[src/rtl/router_pkg.sv]
// Constants shared by the router's routing units, input buffers and output arbiters.
package router_pkg;

    localparam int DATA_WIDTH = 64;
    localparam int NUM_PORTS  = 5;

    localparam int PORT_L  = 0;
    localparam int PORT_R  = 1;
    localparam int PORT_U  = 2;
    localparam int PORT_D  = 3;
    localparam int PORT_PE = 4;

    typedef enum logic {
        ST_EMPTY = 1'b0,
        ST_FULL  = 1'b1
    } oport_state_e;

endpackage

[src/rtl/rr_arbiter.sv]
// Combinational round-robin selector: first set request at or above ptr, wrapping.
module rr_arbiter #(
    parameter int NUM_REQ = 5,
    parameter int PTR_W   = $clog2(NUM_REQ)
) (
    input  logic [NUM_REQ-1:0] req,
    input  logic [PTR_W-1:0]   ptr,
    output logic [NUM_REQ-1:0] gnt,
    output logic [PTR_W-1:0]   idx,
    output logic               any
);

    localparam logic [PTR_W-1:0] LAST = PTR_W'(NUM_REQ - 1);

    logic [PTR_W-1:0] cand;

    // Walk NUM_REQ candidates starting at ptr; wrap is an explicit compare so
    // non-power-of-two requester counts never visit unused indices.
    always_comb begin
        gnt  = '0;
        idx  = '0;
        any  = 1'b0;
        cand = ptr;
        for (int k = 0; k < NUM_REQ; k++) begin
            if (!any && req[cand]) begin
                any      = 1'b1;
                gnt[cand] = 1'b1;
                idx      = cand;
            end
            cand = (cand == LAST) ? '0 : cand + PTR_W'(1);
        end
    end

endmodule

[src/rtl/output_port_arbiter.sv]
// Per-output-port round-robin arbiter feeding a single-entry output register
// with send/ready handshake and bypass-on-drain for 1 flit/cycle throughput.
module output_port_arbiter
    import router_pkg::*;
#(
    parameter int DATA_WIDTH = router_pkg::DATA_WIDTH,
    parameter int NUM_REQ    = router_pkg::NUM_PORTS,
    parameter int RR_INIT    = 0
) (
    input  logic                          clk,
    input  logic                          reset,
    input  logic [NUM_REQ-1:0]            reqIn,
    input  logic [NUM_REQ*DATA_WIDTH-1:0] dataIn,
    output logic [NUM_REQ-1:0]            gntOut,
    output logic                          sendOut,
    output logic [DATA_WIDTH-1:0]         dataOut,
    input  logic                          readyIn,
    output logic                          busyOut
);

    localparam int PTR_W = $clog2(NUM_REQ);
    localparam logic [PTR_W-1:0] LAST     = PTR_W'(NUM_REQ - 1);
    localparam logic [PTR_W-1:0] PTR_INIT = PTR_W'(RR_INIT);

    oport_state_e          state_q, state_d;
    logic [PTR_W-1:0]      rr_ptr_q, rr_ptr_d;
    logic                  send_q, send_d;
    logic [DATA_WIDTH-1:0] data_q, data_d;

    logic                  cap;
    logic                  grant;
    logic [NUM_REQ-1:0]    arb_gnt;
    logic [PTR_W-1:0]      arb_idx;
    logic                  arb_any;
    logic [DATA_WIDTH-1:0] win_data;

    rr_arbiter #(
        .NUM_REQ (NUM_REQ),
        .PTR_W   (PTR_W)
    ) u_rr_arbiter (
        .req (reqIn),
        .ptr (rr_ptr_q),
        .gnt (arb_gnt),
        .idx (arb_idx),
        .any (arb_any)
    );

    // A full register that drains this cycle frees its slot for a same-cycle capture.
    assign cap     = (state_q == ST_EMPTY) || (send_q && readyIn);
    assign grant   = cap && arb_any && !reset;
    assign gntOut  = grant ? arb_gnt : '0;
    assign busyOut = ~cap;
    assign sendOut = send_q;
    assign dataOut = data_q;

    always_comb begin
        win_data = '0;
        for (int i = 0; i < NUM_REQ; i++) begin
            if (arb_gnt[i]) begin
                win_data = dataIn[i*DATA_WIDTH +: DATA_WIDTH];
            end
        end
    end

    always_comb begin
        state_d  = state_q;
        rr_ptr_d = rr_ptr_q;
        send_d   = send_q;
        data_d   = data_q;
        case (state_q)
            ST_EMPTY: begin
                if (grant) begin
                    state_d = ST_FULL;
                end
            end
            ST_FULL: begin
                if (send_q && readyIn && !grant) begin
                    state_d = ST_EMPTY;
                end
            end
            default: state_d = ST_EMPTY;
        endcase
        if (grant) begin
            data_d   = win_data;
            send_d   = 1'b1;
            rr_ptr_d = (arb_idx == LAST) ? '0 : arb_idx + PTR_W'(1);
        end else if (send_q && readyIn) begin
            send_d = 1'b0;
        end
    end

    always_ff @(posedge clk) begin
        if (reset) begin
            state_q  <= ST_EMPTY;
            rr_ptr_q <= PTR_INIT;
            send_q   <= 1'b0;
            data_q   <= '0;
        end else begin
            state_q  <= state_d;
            rr_ptr_q <= rr_ptr_d;
            send_q   <= send_d;
            data_q   <= data_d;
        end
    end

    a_gnt_onehot: assert property (@(posedge clk) $onehot0(gntOut));
    a_gnt_needs_cap: assert property (@(posedge clk) !cap |-> (gntOut == '0));

endmodule
[config.mk]
export PLATFORM = ihp-sg13g2
export DESIGN_NAME = output_port_arbiter
export DESIGN_NICKNAME = d
export VERILOG_FILES = /design/src/rtl/router_pkg.sv /design/src/rtl/rr_arbiter.sv /design/src/rtl/output_port_arbiter.sv
export SDC_FILE = /design/constraint.sdc
export NUM_CORES = 1
export LEC_CHECK = 0
export ABC_CLOCK_PERIOD_IN_PS = 2400
export BUFFER_PORTS_ARGS = -buffer_cell sg13g2_buf_1
export CAP_MARGIN = 5
export CORE_MARGIN = 24
export CORE_UTILIZATION = 41
export DETAILED_ROUTE_END_ITERATION = 8
export GPL_ROUTABILITY_DRIVEN = 0
export PLACE_DENSITY_LB_ADDON = 0.25
export SLEW_MARGIN = 5
export SYNTH_ARGS = -nofsm -noshare
export SYNTH_HDL_FRONTEND = slang
export SYNTH_SLANG_ARGS = --single-unit
[constraint.sdc]
create_clock -name clk -period 2.4 [get_ports clk]
set_input_delay 0.48 -clock clk [delete_from_list [all_inputs] [get_ports clk]]
set_output_delay 0.48 -clock clk [all_outputs]
set_load 0.005 [all_outputs]
[ihp-sg13g2_excerpts/config.mk]
# From ihp-sg13g2/config.mk (excerpt)
# A value set with ?= is a default, which the design's own settings replace.
export DONT_USE_CELLS += \
sg13g2_lgcp_1 \
sg13g2_sighold \
sg13g2_slgcp_1 \
sg13g2_dfrbp_2
export CORE_MARGIN ?= 17.5
export PLACE_DENSITY ?= 0.65
export MIN_ROUTING_LAYER    ?= Metal2
export MAX_ROUTING_LAYER    ?= Metal5
[ihp-sg13g2_excerpts/tech.lef]
# From ihp-sg13g2/lef/sg13g2_tech.lef (excerpt)
LAYER Metal1
  TYPE ROUTING ;
  DIRECTION HORIZONTAL ;
  PITCH 0.42 ;
  WIDTH 0.16 ;
END Metal1
LAYER Metal2
  TYPE ROUTING ;
  DIRECTION VERTICAL ;
  PITCH 0.48 ;
  WIDTH 0.20 ;
END Metal2
LAYER Metal3
  TYPE ROUTING ;
  DIRECTION HORIZONTAL ;
  PITCH 0.42 ;
  WIDTH 0.20 ;
END Metal3
LAYER Metal4
  TYPE ROUTING ;
  DIRECTION VERTICAL ;
  PITCH 0.48 ;
  WIDTH 0.20 ;
END Metal4
LAYER Metal5
  TYPE ROUTING ;
  DIRECTION HORIZONTAL ;
  PITCH 0.42 ;
  WIDTH 0.20 ;
END Metal5
# From ihp-sg13g2/lef/sg13g2_stdcell.lef (excerpt)
SITE CoreSite
  CLASS CORE ;
  SIZE 0.48 BY 3.78 ;
END CoreSite
[ihp-sg13g2_excerpts/setRC.tcl]
# From ihp-sg13g2/setRC.tcl (excerpt)
# kohm/um and pF/um, for estimates until the routed wires are extracted.
set_layer_rc -layer Metal2 -resistance 2.53519E-03 -capacitance 1.69121E-04
set_layer_rc -layer Metal3 -resistance 1.54329E-03 -capacitance 1.82832E-04
set_layer_rc -layer Metal4 -resistance 6.31424E-04 -capacitance 1.66454E-04
set_layer_rc -layer Metal5 -resistance 6.84051E-04 -capacitance 8.57431E-05
set_wire_rc -signal -resistance 2.07259E-03 -capacitance 1.73072E-04
set_wire_rc -clock -resistance 2.48603E-03 -capacitance 1.44812E-04
[ihp-sg13g2_excerpts/cells.lib]
/* Parts of the Liberty data used for synthesis and timing (excerpt, values as in the source).
   Cells: for some kinds of gate, the type with the most total area after synthesis (run 1). Some
   cells of the worst setup path after layout (run 1) are included. Delay tables are given for some
   arcs of that path. Other cells, attributes and tables are omitted. */
/* ihp-sg13g2/lib/sg13g2_stdcell_typ_1p20V_25C.lib */
library (sg13g2_stdcell_typ_1p20V_25C) {
  delay_model : table_lookup;
  capacitive_load_unit (1,pf);
  leakage_power_unit : "1pW";
  time_unit : "1ns";
  voltage_unit : "1V";
  input_threshold_pct_fall : 50;
  input_threshold_pct_rise : 50;
  nom_temperature : 25;
  nom_voltage : 1.2;
  output_threshold_pct_fall : 50;
  output_threshold_pct_rise : 50;
  slew_lower_threshold_pct_fall : 20;
  slew_lower_threshold_pct_rise : 20;
  slew_upper_threshold_pct_fall : 80;
  slew_upper_threshold_pct_rise : 80;
  operating_conditions (sg13g2_stdcell_typ_1p20V_25C) {
    process : 1;
    temperature : 25;
    voltage : 1.2;
  }
  lu_table_template (TIMING_DELAY_7x7ds1) {
    variable_1 : input_net_transition;
    variable_2 : total_output_net_capacitance;
  }
  cell (sg13g2_a22oi_1) {
    area : 10.8486;
    cell_leakage_power : 138.865;
    pin (Y) {
      direction : "output";
      function : "!((A1*A2)+(B1*B2))";
      max_capacitance : 0.3;
    }
    pin (A1) {
      direction : "input";
      capacitance : 0.00310361;
    }
    pin (A2) {
      direction : "input";
      capacitance : 0.00309569;
    }
    pin (B1) {
      direction : "input";
      capacitance : 0.00303787;
    }
    pin (B2) {
      direction : "input";
      capacitance : 0.00301539;
    }
  }
  cell (sg13g2_and2_1) {
    area : 9.072;
    pin (X) {
      direction : "output";
      function : "(A*B)";
      max_capacitance : 0.3;
      timing () {
        related_pin : "A";
        timing_sense : positive_unate;
        timing_type : combinational;
        cell_fall (TIMING_DELAY_7x7ds1) {
          index_1 ("0.0186, 0.0966, 0.174, 0.3294, 0.6408, 1.263, 2.5074");
          index_2 ("0.001, 0.0234, 0.039, 0.0648, 0.108, 0.18, 0.3");
          values ( \
            "0.0563805, 0.112298, 0.147222, 0.204624, 0.300712, 0.460432, 0.726591", \
            "0.0899375, 0.147249, 0.182314, 0.239771, 0.335786, 0.49548, 0.761665", \
            "0.110853, 0.169767, 0.205039, 0.262522, 0.358589, 0.518246, 0.784509", \
            "0.140165, 0.202738, 0.237988, 0.295713, 0.391837, 0.551474, 0.817923", \
            "0.17905, 0.249424, 0.284744, 0.342241, 0.438109, 0.597907, 0.863936", \
            "0.227488, 0.309959, 0.347951, 0.405457, 0.50094, 0.660734, 0.925887", \
            "0.285461, 0.388652, 0.430163, 0.490395, 0.588358, 0.747735, 1.01289" \
          );
        }
      }
    }
    pin (A) {
      direction : "input";
      capacitance : 0.00254256;
    }
    pin (B) {
      direction : "input";
      capacitance : 0.00253612;
    }
  }
  cell (sg13g2_buf_1) {
    area : 7.2576;
    cell_leakage_power : 110.317;
    pin (X) {
      direction : "output";
      function : "A";
      max_capacitance : 0.3;
      timing () {
        related_pin : "A";
        timing_sense : positive_unate;
        timing_type : combinational;
        cell_rise (TIMING_DELAY_7x7ds1) {
          index_1 ("0.0186, 0.0966, 0.174, 0.3294, 0.6408, 1.263, 2.5074");
          index_2 ("0.001, 0.0234, 0.039, 0.0648, 0.108, 0.18, 0.3");
          values ( \
            "0.0497009, 0.115315, 0.158891, 0.230819, 0.350969, 0.551218, 0.884669", \
            "0.0829743, 0.149228, 0.192875, 0.26469, 0.385024, 0.585176, 0.91895", \
            "0.103788, 0.170779, 0.214343, 0.286279, 0.406452, 0.606907, 0.940268", \
            "0.132908, 0.202704, 0.246186, 0.317797, 0.437829, 0.63809, 0.971759", \
            "0.172056, 0.249008, 0.292117, 0.363637, 0.483223, 0.683356, 1.01661", \
            "0.224761, 0.315172, 0.358203, 0.429152, 0.5489, 0.747993, 1.08054", \
            "0.295565, 0.406667, 0.45348, 0.525325, 0.64542, 0.845755, 1.1786" \
          );
        }
      }
    }
    pin (A) {
      direction : "input";
      capacitance : 0.00226339;
    }
  }
  cell (sg13g2_dfrbpq_1) {
    area : 48.9888;
    cell_leakage_power : 510.516;
    pin (Q) {
      direction : "output";
      function : "IQ";
      max_capacitance : 0.3;
    }
    pin (CLK) {
      direction : "input";
      capacitance : 0.00276968;
    }
    pin (D) {
      direction : "input";
      capacitance : 0.00141962;
    }
    pin (RESET_B) {
      direction : "input";
      capacitance : 0.00508666;
    }
    ff (IQ,IQN) {
      clear : "RESET_B'";
      clocked_on : "CLK";
      next_state : "D";
    }
  }
  cell (sg13g2_nand2b_1) {
    area : 9.072;
    cell_leakage_power : 128.618;
    pin (Y) {
      direction : "output";
      function : "!(!A_N*B)";
      max_capacitance : 0.3;
      timing () {
        related_pin : "A_N";
        timing_sense : positive_unate;
        timing_type : combinational;
        cell_rise (TIMING_DELAY_7x7ds1) {
          index_1 ("0.0186, 0.0966, 0.174, 0.3294, 0.6408, 1.263, 2.5074");
          index_2 ("0.001, 0.0234, 0.039, 0.0648, 0.108, 0.18, 0.3");
          values ( \
            "0.0520899, 0.117563, 0.161084, 0.23316, 0.35317, 0.5536, 0.887144", \
            "0.0854411, 0.151485, 0.195193, 0.267197, 0.387421, 0.587662, 0.921631", \
            "0.106475, 0.173123, 0.216762, 0.288729, 0.409, 0.609352, 0.943071", \
            "0.136113, 0.205001, 0.248552, 0.320037, 0.440378, 0.640785, 0.97438", \
            "0.176159, 0.251246, 0.294552, 0.365985, 0.48575, 0.68581, 1.01954", \
            "0.230913, 0.318409, 0.361631, 0.432675, 0.552261, 0.75204, 1.08467", \
            "0.301708, 0.409804, 0.456663, 0.529058, 0.649462, 0.848381, 1.18183" \
          );
        }
      }
    }
    pin (A_N) {
      direction : "input";
      capacitance : 0.00224218;
    }
    pin (B) {
      direction : "input";
      capacitance : 0.00302537;
    }
  }
}
-- The excerpt's cells in the synthesized netlist (run 1)
- instances and area (library cell ; count ; area of all instances (µm²)):
    dfrbpq_1 ; 69 ; 3380.2
    a22oi_1 ; 130 ; 1410.3
    nand2b_1 ; 74 ; 671.3
    buf_1 ; 40 ; 290.3
    and2_1 ; 9 ; 81.6
    types not in the excerpt (26) ; 305 ; 3627.0
    all cells ; 627 ; 9460.8

-- Slew, load and delay along the final worst setup path (run 1)
Extracted parasitics: loads include the wires, and delays are computed at the effective capacitance, not at the whole load.
- path type: reg-to-output
- launch clock arrival: 0.2882 ns
- arc by arc (library cell ; pins ; transitions ; input wire delay (ns) ; input transition (ns) ; load capacitance (pF) ; cell delay (ns)):
    dfrbpq_2 ; CLK to Q ; rise to rise ; 0.0000 ; 0.0281 ; 0.0610 ; 0.2624
    buf_2 ; A to X ; rise to rise ; 0.0016 ; 0.1301 ; 0.0221 ; 0.1368
    nand2b_1 ; A_N to Y ; rise to rise ; 0.0006 ; 0.0577 ; 0.0112 ; 0.0988
    a21oi_1 ; A1 to Y ; rise to fall ; 0.0001 ; 0.0602 ; 0.0041 ; 0.0692
    or3_1 ; C to X ; fall to fall ; 0.0000 ; 0.0503 ; 0.0129 ; 0.1641
    buf_1 ; A to X ; fall to fall ; 0.0001 ; 0.0634 ; 0.0065 ; 0.0853
    and2_1 ; A to X ; fall to fall ; 0.0000 ; 0.0306 ; 0.0088 ; 0.0810
    a221oi_1 ; A1 to Y ; fall to rise ; 0.0001 ; 0.0370 ; 0.0087 ; 0.1829
    and4_2 ; B to X ; rise to rise ; 0.0002 ; 0.1735 ; 0.0140 ; 0.2414
    nor2b_2 ; B_N to Y ; rise to rise ; 0.0002 ; 0.0630 ; 0.0105 ; 0.1283
    nor2b_2 ; B_N to Y ; rise to rise ; 0.0001 ; 0.0771 ; 0.0068 ; 0.1243
    buf_1 ; A to X ; rise to rise ; 0.0001 ; 0.0510 ; 0.0086 ; 0.0857
- data arrival time: 1.9517 ns
- required time: 1.9200 ns
- slack: -0.0317 ns

==> results of run 1 <==
-- layer usage --
metal / vias up / track usage [%] / part of all wire [%]
Metal2: 3252 / 28.7 / 48
Metal4: 2 / 0.279 / 5.2
Metal5: - / 0 / 0.093
Metal3: 283 / 20.3 / 47
Metal1: 3584 / - / -
-- Yosys cell counts --
cell type,number,area [um2]
a21o_1,68,864
a21oi_1,19,172
a21oi_2,1,14.5
a221oi_1,69,1000
a22oi_1,130,1410
and2_1,9,81.6
and3_1,1,12.7
and4_1,2,29.0
buf_1,40,290
buf_2,26,236
buf_4,6,87.1
buf_8,8,189
dfrbpq_1,69,3380
inv_1,8,43.5
mux2_1,8,145
mux4_1,1,38.1
nand2_1,9,65.3
nand2b_1,74,671
nand3_1,7,63.5
nand3b_1,5,63.5
nand4_1,7,76.2
nor2_1,19,138
nor2b_1,12,109
nor2b_2,2,25.4
nor3_1,3,27.2
nor4_1,1,10.9
o21ai_1,18,163
or2_1,2,18.1
or3_1,1,12.7
tiehi,1,7.26
xnor2_1,1,14.5
-- final cells by class --
cell class | instances | area share [%]
tie | 69 | 3.46
clock buffer | 17 | 5.18
inverter | 8 | 0.326
multi-input combinational | 469 | 36.3
timing repair buffer | 563 | 30.9
clock inverter | 11 | 0.414
sequential | 69 | 23.4
-- how the worst max path moves through the flow --
stage / endpoint / slack [ns] / cells after the start
floorplan: gntOut[1] / 0.02 / 11
global placement: dataOut[38] / -0.04 / 15
detailed placement: dataOut[50] / -0.14 / 15
CTS: gntOut[1] / -0.008 / 11
global route: gntOut[2] / -0.14 / 11
finish: gntOut[2] / -0.03 / 11
-- critical path, cell delays in order (launching register included) --
cell and delay [ns]:
dfrbpq_2 0.26, buf_2 0.14, nand2b_1 0.10, a21oi_1 0.07, or3_1 0.16, buf_1 0.09, and2_1 0.08, a221oi_1 0.18
and4_2 0.24, nor2b_2 0.13, nor2b_2 0.12, buf_1 0.09
-- state kept, by name, summed over array words and instances (netlist names) --
| signal | cells |
|---|---|
| state_q | 1 |
| sendOut | 1 |
| dataOut | 64 |
| rr_ptr_q | 3 |
-- cell families after synthesis --
group	share of synthesized area, %
other cells	0.0767
mux	1.94
simple gates	14.8
buf+inv	8.94
compound gates	38.3
xor+xnor	0.153
flops	35.7
-- power by group --
group	switching, mW	internal, mW
Sequential	0.109	1.96
Combinational	1.26	1.06
Clock	0.435	1.01
Total	1.80	4.03
-- what timing repair did --
item | CTS | global route
gates resized for setup | 10 | 26
setup endpoints to repair | 10 | 17
setup buffers | 4 | 26
pin swaps | 5 | 12
==> results.cfg, run 1 <==
[setup_path]
r2r_end = dataOut[49]
crit_type = flip-flop to primary output
startpoint = rr_ptr_q[1]
reg2reg_depth = 15
worst_ep_required_time_ns = 1.92
worstPathMaxFanout = 8
r2r_slack_ns = 0.17
critPathArrivalTime_ns = 1.95
worstSetupEndpointType = primary output
r2r_start = rr_ptr_q[1]
critPathLaunchType = flip-flop

[die]
tap_cells = 0
die_w_um = 200
placeableCoreArea_um2 = 22400
rows = 39
io_pins = 399
die_h_um = 200
start_util_pct = 42.3
dieArea_um2 = 40000

[finish]
area_delta_synth_final_pct = 52.9
mostFrequentLayoutCells = 508 x buf_1, 130 x a22oi_1, 74 x nand2b_1
instances_no_fill = 1206
fillers = 1220
finish.instance_area_um2 = 14500
fin_nets = 1525
multi_input_area_um2 = 5250
ff_latch_area_um2 = 3390
num_antenna_cells = 0
post-route-util_pct = 64.7
drive_gt1_share_pct = 7.13
mostFrequentLayoutCell = buf_1

[routing]
drt-wirelength-per-cell_um = 31.4
routed-via-count = 7121
wirelength_metal2_um = 18000
drt-total-wl_um = 37800
wl_metal3_um = 17800
first_pass_iters = 5
wl_metal4_um = 1980
drtIter0Drc = 573
viasPerCell = 5.90
drcViolationCount = 0
postRouteAntennaNets = 0

[run_status]
violations = fanout limit, setup timing
run_status = finished with violations

[sta]
timing.slew.headroom_pct = 89.3
max_freq_mhz = 411
finalCriticalPeriod_ns = 2.43
finalCritPeriodShare_pct = 101
layout_setup_ws_ns = -0.0317
hold_ws_ns = 0.293
finClkSkew_ns = 0.0159
finalSetupViolations = 2
rsz0062_at_grt = true
hold_viol = 0
drv_fanout = 1
drv_slew = 0
worst_pin_slew_ns = 0.268
fin_tns_setup_ns = -0.0438

[clock_tree]
clock_sinks = 69
cts_tree = done
numCtsBuffers = 17
cts_hold_buf = 0
cts_buffer_depth = 2
htree_levels = 4
clk_latency_ns = 0.30
clockRootBuffer = buf_8
clk_pin_slew_ns = 0.03

[global_route]
grt_start_max_net_pins = 17
overflow = 0
antenna_found_initial = 0
grt_pass1_wl_um = 53300
grt_pass1_vias = 7238
grt_util_all_layers_pct = 12.1

[synthesis]
synthDistinctLibCells = 31
yosys_warnings = 1
avgSynthCellArea_um2 = 15.1
ys_ff_latch = 69
ys_seq_area_share_pct = 35.7
synth_area_um2 = 9470
synthCells = 627

[worst_hold_path]
hold_class = flip-flop to flip-flop
holdPathStages = 2
min_from = dataOut[45]
min_to = dataOut[45]

[pwr]
power-per-cell-area_nw_per_um2 = 403
finalPower_mw = 5.83
power.leakage_nw = 577
ir_drop_mv = 21.4

[placed_design]
placed_cells = 1148
post_dp_cell_area_um2 = 13300
hpwl_um = 32000
port_buffers = 398
place_ws_ns = -0.136

[flow_run]
drv_cap = 0
No activity file was read; power rests on OpenSTA's default activity.
==> run 2, diff against run 1 <==
--- a/config.mk
+++ b/config.mk
@@ -5,11 +5,12 @@
 export SDC_FILE = /design/constraint.sdc
 export NUM_CORES = 1
 export LEC_CHECK = 0
+export ABC_AREA = 1
 export ABC_CLOCK_PERIOD_IN_PS = 2400
 export BUFFER_PORTS_ARGS = -buffer_cell sg13g2_buf_1
 export CAP_MARGIN = 5
 export CORE_MARGIN = 24
-export CORE_UTILIZATION = 41
+export CORE_UTILIZATION = 44
 export DETAILED_ROUTE_END_ITERATION = 8
 export GPL_ROUTABILITY_DRIVEN = 0
 export PLACE_DENSITY_LB_ADDON = 0.25
==> results.cfg, run 2 <==
[run_status]
violations = fanout limit
run_status = finished with violations

[setup_path]
r2r_start = rr_ptr_q[2]
critPathArrivalTime_ns = 1.86
crit_end = gntOut[1]
startpoint = rr_ptr_q[2]
worstPathMaxFanout = 6
crit_type = flip-flop to primary output
critPathLaunchType = flip-flop
worst_ep_required_time_ns = 1.92
worstSetupEndpointType = primary output
r2r_end = dataOut[62]
r2r_slack_ns = 0.17
reg2reg_depth = 22

[flow_run]
drv_cap = 0

[routing]
postRouteAntennaNets = 0
drt-total-wl_um = 41800
drt-wirelength-per-cell_um = 26.9
drtIter0Drc = 508
routed-via-count = 8267
drcViolationCount = 0
first_pass_iters = 4
viasPerCell = 5.32

[sta]
fin_tns_setup_ns = 0
drv_slew = 0
worst_pin_slew_ns = 0.223
finalSetupViolations = 0
max_freq_mhz = 427
finalCriticalPeriod_ns = 2.34
finalCritPeriodShare_pct = 97.6
rsz0062_at_grt = true
finClkSkew_ns = 0.00418
drv_fanout = 1
timing.slew.headroom_pct = 91.1
hold_viol = 0

[global_route]
grt_pass1_wl_um = 58600
overflow = 0
grt_start_max_net_pins = 17
grt_util_all_layers_pct = 11.7
antenna_found_initial = 0
grt_pass1_vias = 8105

[finish]
fin_nets = 1874
fillers = 1623
largest_register_ffs = 64
num_antenna_cells = 0
mostFrequentLayoutCells = 519 x buf_1, 233 x nand2_1, 213 x nand3_1
mostFrequentLayoutCell = buf_1
finish.instance_area_um2 = 16300
drive_gt1_share_pct = 8.68
area_delta_synth_final_pct = 35.7

[synthesis]
synthCells = 968
synth_top_cells_by_count = 241 x nand2_1, 213 x nand3_1, 94 x nor2_1
synthDistinctLibCells = 27
yosys_warnings = 1
ys.flop_type = dfrbpq_1
synth.top_cells.by_area = dfrbpq_1 28%, nand3_1 16%, nand2_1 15%
avgSynthCellArea_um2 = 12.4
ys_ff_latch = 69
synth_area_um2 = 12000
yosysMostFrequentCell = nand2_1
ys_seq_area_share_pct = 28.1
synth_top_area_share_pct = 28.1
netlist.top_cell.by_area = dfrbpq_1

[die]
dieArea_um2 = 45500
placeableCoreArea_um2 = 26800
die_h_um = 213
die_w_um = 213
io_pins = 399
start_util_pct = 44.8
tap_cells = 0
rows = 43

[clock_tree]
clockRootBuffer = buf_8
clk_pin_slew_ns = 0.03
cts_buffer_depth = 2
clk_latency_ns = 0.30
cts_tree = done
clock_sinks = 69
htree_levels = 4
numCtsBuffers = 17

[placed_design]
hpwl_um = 36000
port_buffers = 398
post_dp_cell_area_um2 = 15100

[worst_hold_path]
min_from = sendOut
hold_class = flip-flop to flip-flop
## run 2: worst min path at each step
stage / slack, ns / cells after the start / endpoint
floorplan: 0.29 / 2 / sendOut
global placement: 0.30 / 2 / sendOut
detailed placement: 0.32 / 2 / sendOut
CTS: 0.33 / 2 / sendOut
global route: 0.34 / 2 / sendOut
finish: 0.33 / 2 / sendOut
## run 2: metal layers
metal	wire length, um	GRT usage, %
Metal3	21100	21.0
Metal4	1560	0.0782
Metal2	19200	26.3
Metal5	0	0
## run 2: critical path, cell delays in order (launching register included)
cell,delay (ns)
dfrbpq_2,0.25
buf_2,0.14
nor2_2,0.05
buf_2,0.09
buf_2,0.09
nor3_1,0.10
nor2_1,0.05
nand2_1,0.04
nand3_1,0.08
nand2_2,0.08
nor2b_2,0.06
buf_1,0.08
nand2b_2,0.04
nand2_2,0.10
buf_8,0.11
nor3_2,0.10
buf_2,0.10
## run 2: area by class of cell
cell class                      count  area [um2]  share of cell area, %
Clock buffer                       17         749                   4.60
Tie cell                           69         501                   3.07
Sequential cell                    69        3390                   20.8
Clock inverter                     11        59.9                  0.367
Multi-Input combinational cell    798        7040                   43.2
Timing Repair Buffer              567        4400                   27.0
Inverter                           24         165                   1.01
## run 2: cells by family after synthesis
logic type / after synthesis / share of synthesized area, %
and+or+nand+nor: 656 / 45.3
xor gates and xnor gates: 1 / 0.121
DFF: 69 / 28.1
other: 1 / 0.0604
buffers and inverters: 100 / 13.7
AOI/OAI and AO/OA: 141 / 12.7
## run 2: timing repair
item,CTS,global route
setup endpoints to repair,5,56
hold buffers,0,0
pin swaps,4,15
cloned,0,0
gates resized for setup,6,31
setup buffers,10,30
## run 2: per-stage QoR
| stage | hold WS, ns | instances | setup WS, ns | utilization [%] |
|---|---|---|---|---|
| finish | 0.325 | 1555 | 0.0584 | 60.7 |
| global route | 0.343 | 1555 | -0.125 | 60.7 |
| CTS | 0.326 | 1525 | 0.0135 | 59.5 |
| detailed placement | 0.317 | 1487 | -0.0155 | 56.1 |
| global placement | 0.298 | 1487 | 0.0524 | 56.1 |
| floorplan | 0.295 | 1036 | 0.268 | - |
Power of run 2 is left out: the tool's default activity adds up to more than one toggle a clock period on the data nets, which glitch-free logic cannot reach.
==> run 3, diff against run 2 <==
--- a/config.mk
+++ b/config.mk
@@ -9,10 +9,13 @@
 export ABC_CLOCK_PERIOD_IN_PS = 2400
 export BUFFER_PORTS_ARGS = -buffer_cell sg13g2_buf_1
 export CAP_MARGIN = 5
+export CELL_PAD_IN_SITES_DETAIL_PLACEMENT = 1
+export CELL_PAD_IN_SITES_GLOBAL_PLACEMENT = 1
 export CORE_MARGIN = 24
-export CORE_UTILIZATION = 44
+export CORE_UTILIZATION = 31
 export DETAILED_ROUTE_END_ITERATION = 8
 export GPL_ROUTABILITY_DRIVEN = 0
+export MAX_ROUTING_LAYER = Metal4
 export PLACE_DENSITY_LB_ADDON = 0.25
 export SLEW_MARGIN = 5
 export SYNTH_ARGS = -nofsm -noshare
==> results.cfg, run 3 (same netlist as run 2, synthesis figures left out) <==
[run_status]
run_status = finished with violations
violations = fanout limit, setup timing

[placed_design]
post_dp_cell_area_um2 = 15100
hpwl_um = 41000
port_buffers = 398

[routing]
routed-via-count = 8259
drtIter0Drc = 335
wl_metal4_um = 567
wirelength_metal2_um = 23000
viasPerCell = 5.30
postRouteAntennaNets = 0
wl_metal3_um = 24100
first_pass_iters = 4
drt-wirelength-per-cell_um = 30.6
drcViolationCount = 0
drt-total-wl_um = 47600

[sta]
hold_viol = 0
finalCriticalPeriod_ns = 2.40
timing.slew.headroom_pct = 92.3
max_freq_mhz = 416
drv_slew = 0
finClkSkew_ns = 0.00362
finalCritPeriodShare_pct = 100
rsz0062_at_grt = true
layout_setup_ws_ns = -0.00214
fin_tns_setup_ns = -0.00214
worst_pin_slew_ns = 0.194
finalSetupViolations = 1
drv_fanout = 1

[global_route]
grt_pass1_vias = 9043
grt_start_max_net_pins = 17
overflow = 0
grt_pass1_wl_um = 68900
grt_util_all_layers_pct = 14.1
antenna_found_initial = 0

[finish]
largest_register_ffs = 64
fin_nets = 1877
mostFrequentLayoutCells = 511 x buf_1, 231 x nand2_1, 213 x nand3_1
finish.instance_area_um2 = 16400
num_antenna_cells = 0
post-route-util_pct = 43.2
mostFrequentLayoutCell = buf_1
drive_gt1_share_pct = 9.76
area_delta_synth_final_pct = 36.5

[die]
placeableCoreArea_um2 = 37900
dieArea_um2 = 60000
start_util_pct = 31.7
die_w_um = 245
rows = 51
die_h_um = 245
io_pins = 399
tap_cells = 0

[setup_path]
worstPathMaxFanout = 6
r2r_slack_ns = 0.17
crit_type = flip-flop to primary output
critPathLaunchType = flip-flop
worst_ep_required_time_ns = 1.92
worstSetupEndpointType = primary output
critPathArrivalTime_ns = 1.92

[clock_tree]
clk_latency_ns = 0.30
cts_buffer_depth = 2
clockRootBuffer = buf_8
cts_hold_buf = 0
cts_tree = done
clk_pin_slew_ns = 0.03
numCtsBuffers = 17
htree_levels = 4
clock_sinks = 69

[flow_run]
drv_cap = 0

[worst_hold_path]
hold_class = flip-flop to flip-flop
-- run 3: layout make-up --
class / count / area [um2]
clock buffers: 17 / 749
clock inverters: 11 / 59.9
fillers: 3040 / 21500
inverters: 24 / 169
multi-input cells: 798 / 7070
flip-flops and latches: 69 / 3390
tie cells: 69 / 501
repair buffers: 570 / 4460
-- run 3: critical path, stage by stage (launching register included) --
cell      delay, ns
dfrbpq_2       0.24
buf_4          0.11
o21ai_1        0.11
nand2_2        0.09
nand2_2        0.05
buf_2          0.11
nand2_1        0.06
nand2_1        0.05
nand3_1        0.12
nand2_2        0.08
buf_1          0.10
nand2_2        0.08
nor2_1         0.08
nor2_1         0.05
nand2_2        0.05
nand3_1        0.12
inv_1          0.05
buf_2          0.09
-- run 3: worst paths after layout --
check / startpoint / to / depth (start not counted)
worst min-delay path: sendOut / sendOut / 2
worst min register to register: sendOut / sendOut / 2
worst max register to register: rr_ptr_q[1] / dataOut[30] / 21
worst max-delay path: rr_ptr_q[1] / gntOut[2] / 17
-- run 3: metal layers --
layer   track usage, %  part of all wire, %
Metal4               0                  1.2
Metal5               -                    0
Metal3            18.5                   51
Metal2            22.6                   48
-- run 3: what timing repair did --
item,4_1_cts,5_1_grt
pin swaps,6,10
setup endpoints to repair,5,40
setup buffers,23,20
gates resized for setup,16,31
-- run 3: metrics by stage --
step                hold WS (ns)  worst slack (ns)  instances
finish                     0.335          -0.00214       1558
global route               0.361            -0.172       1558
CTS                        0.341          -0.00471       1538
detailed placement         0.324            0.0126       1487
global placement           0.301            0.0753       1487
floorplan                  0.295             0.268       1036
Power of run 3 is left out for the same reason.
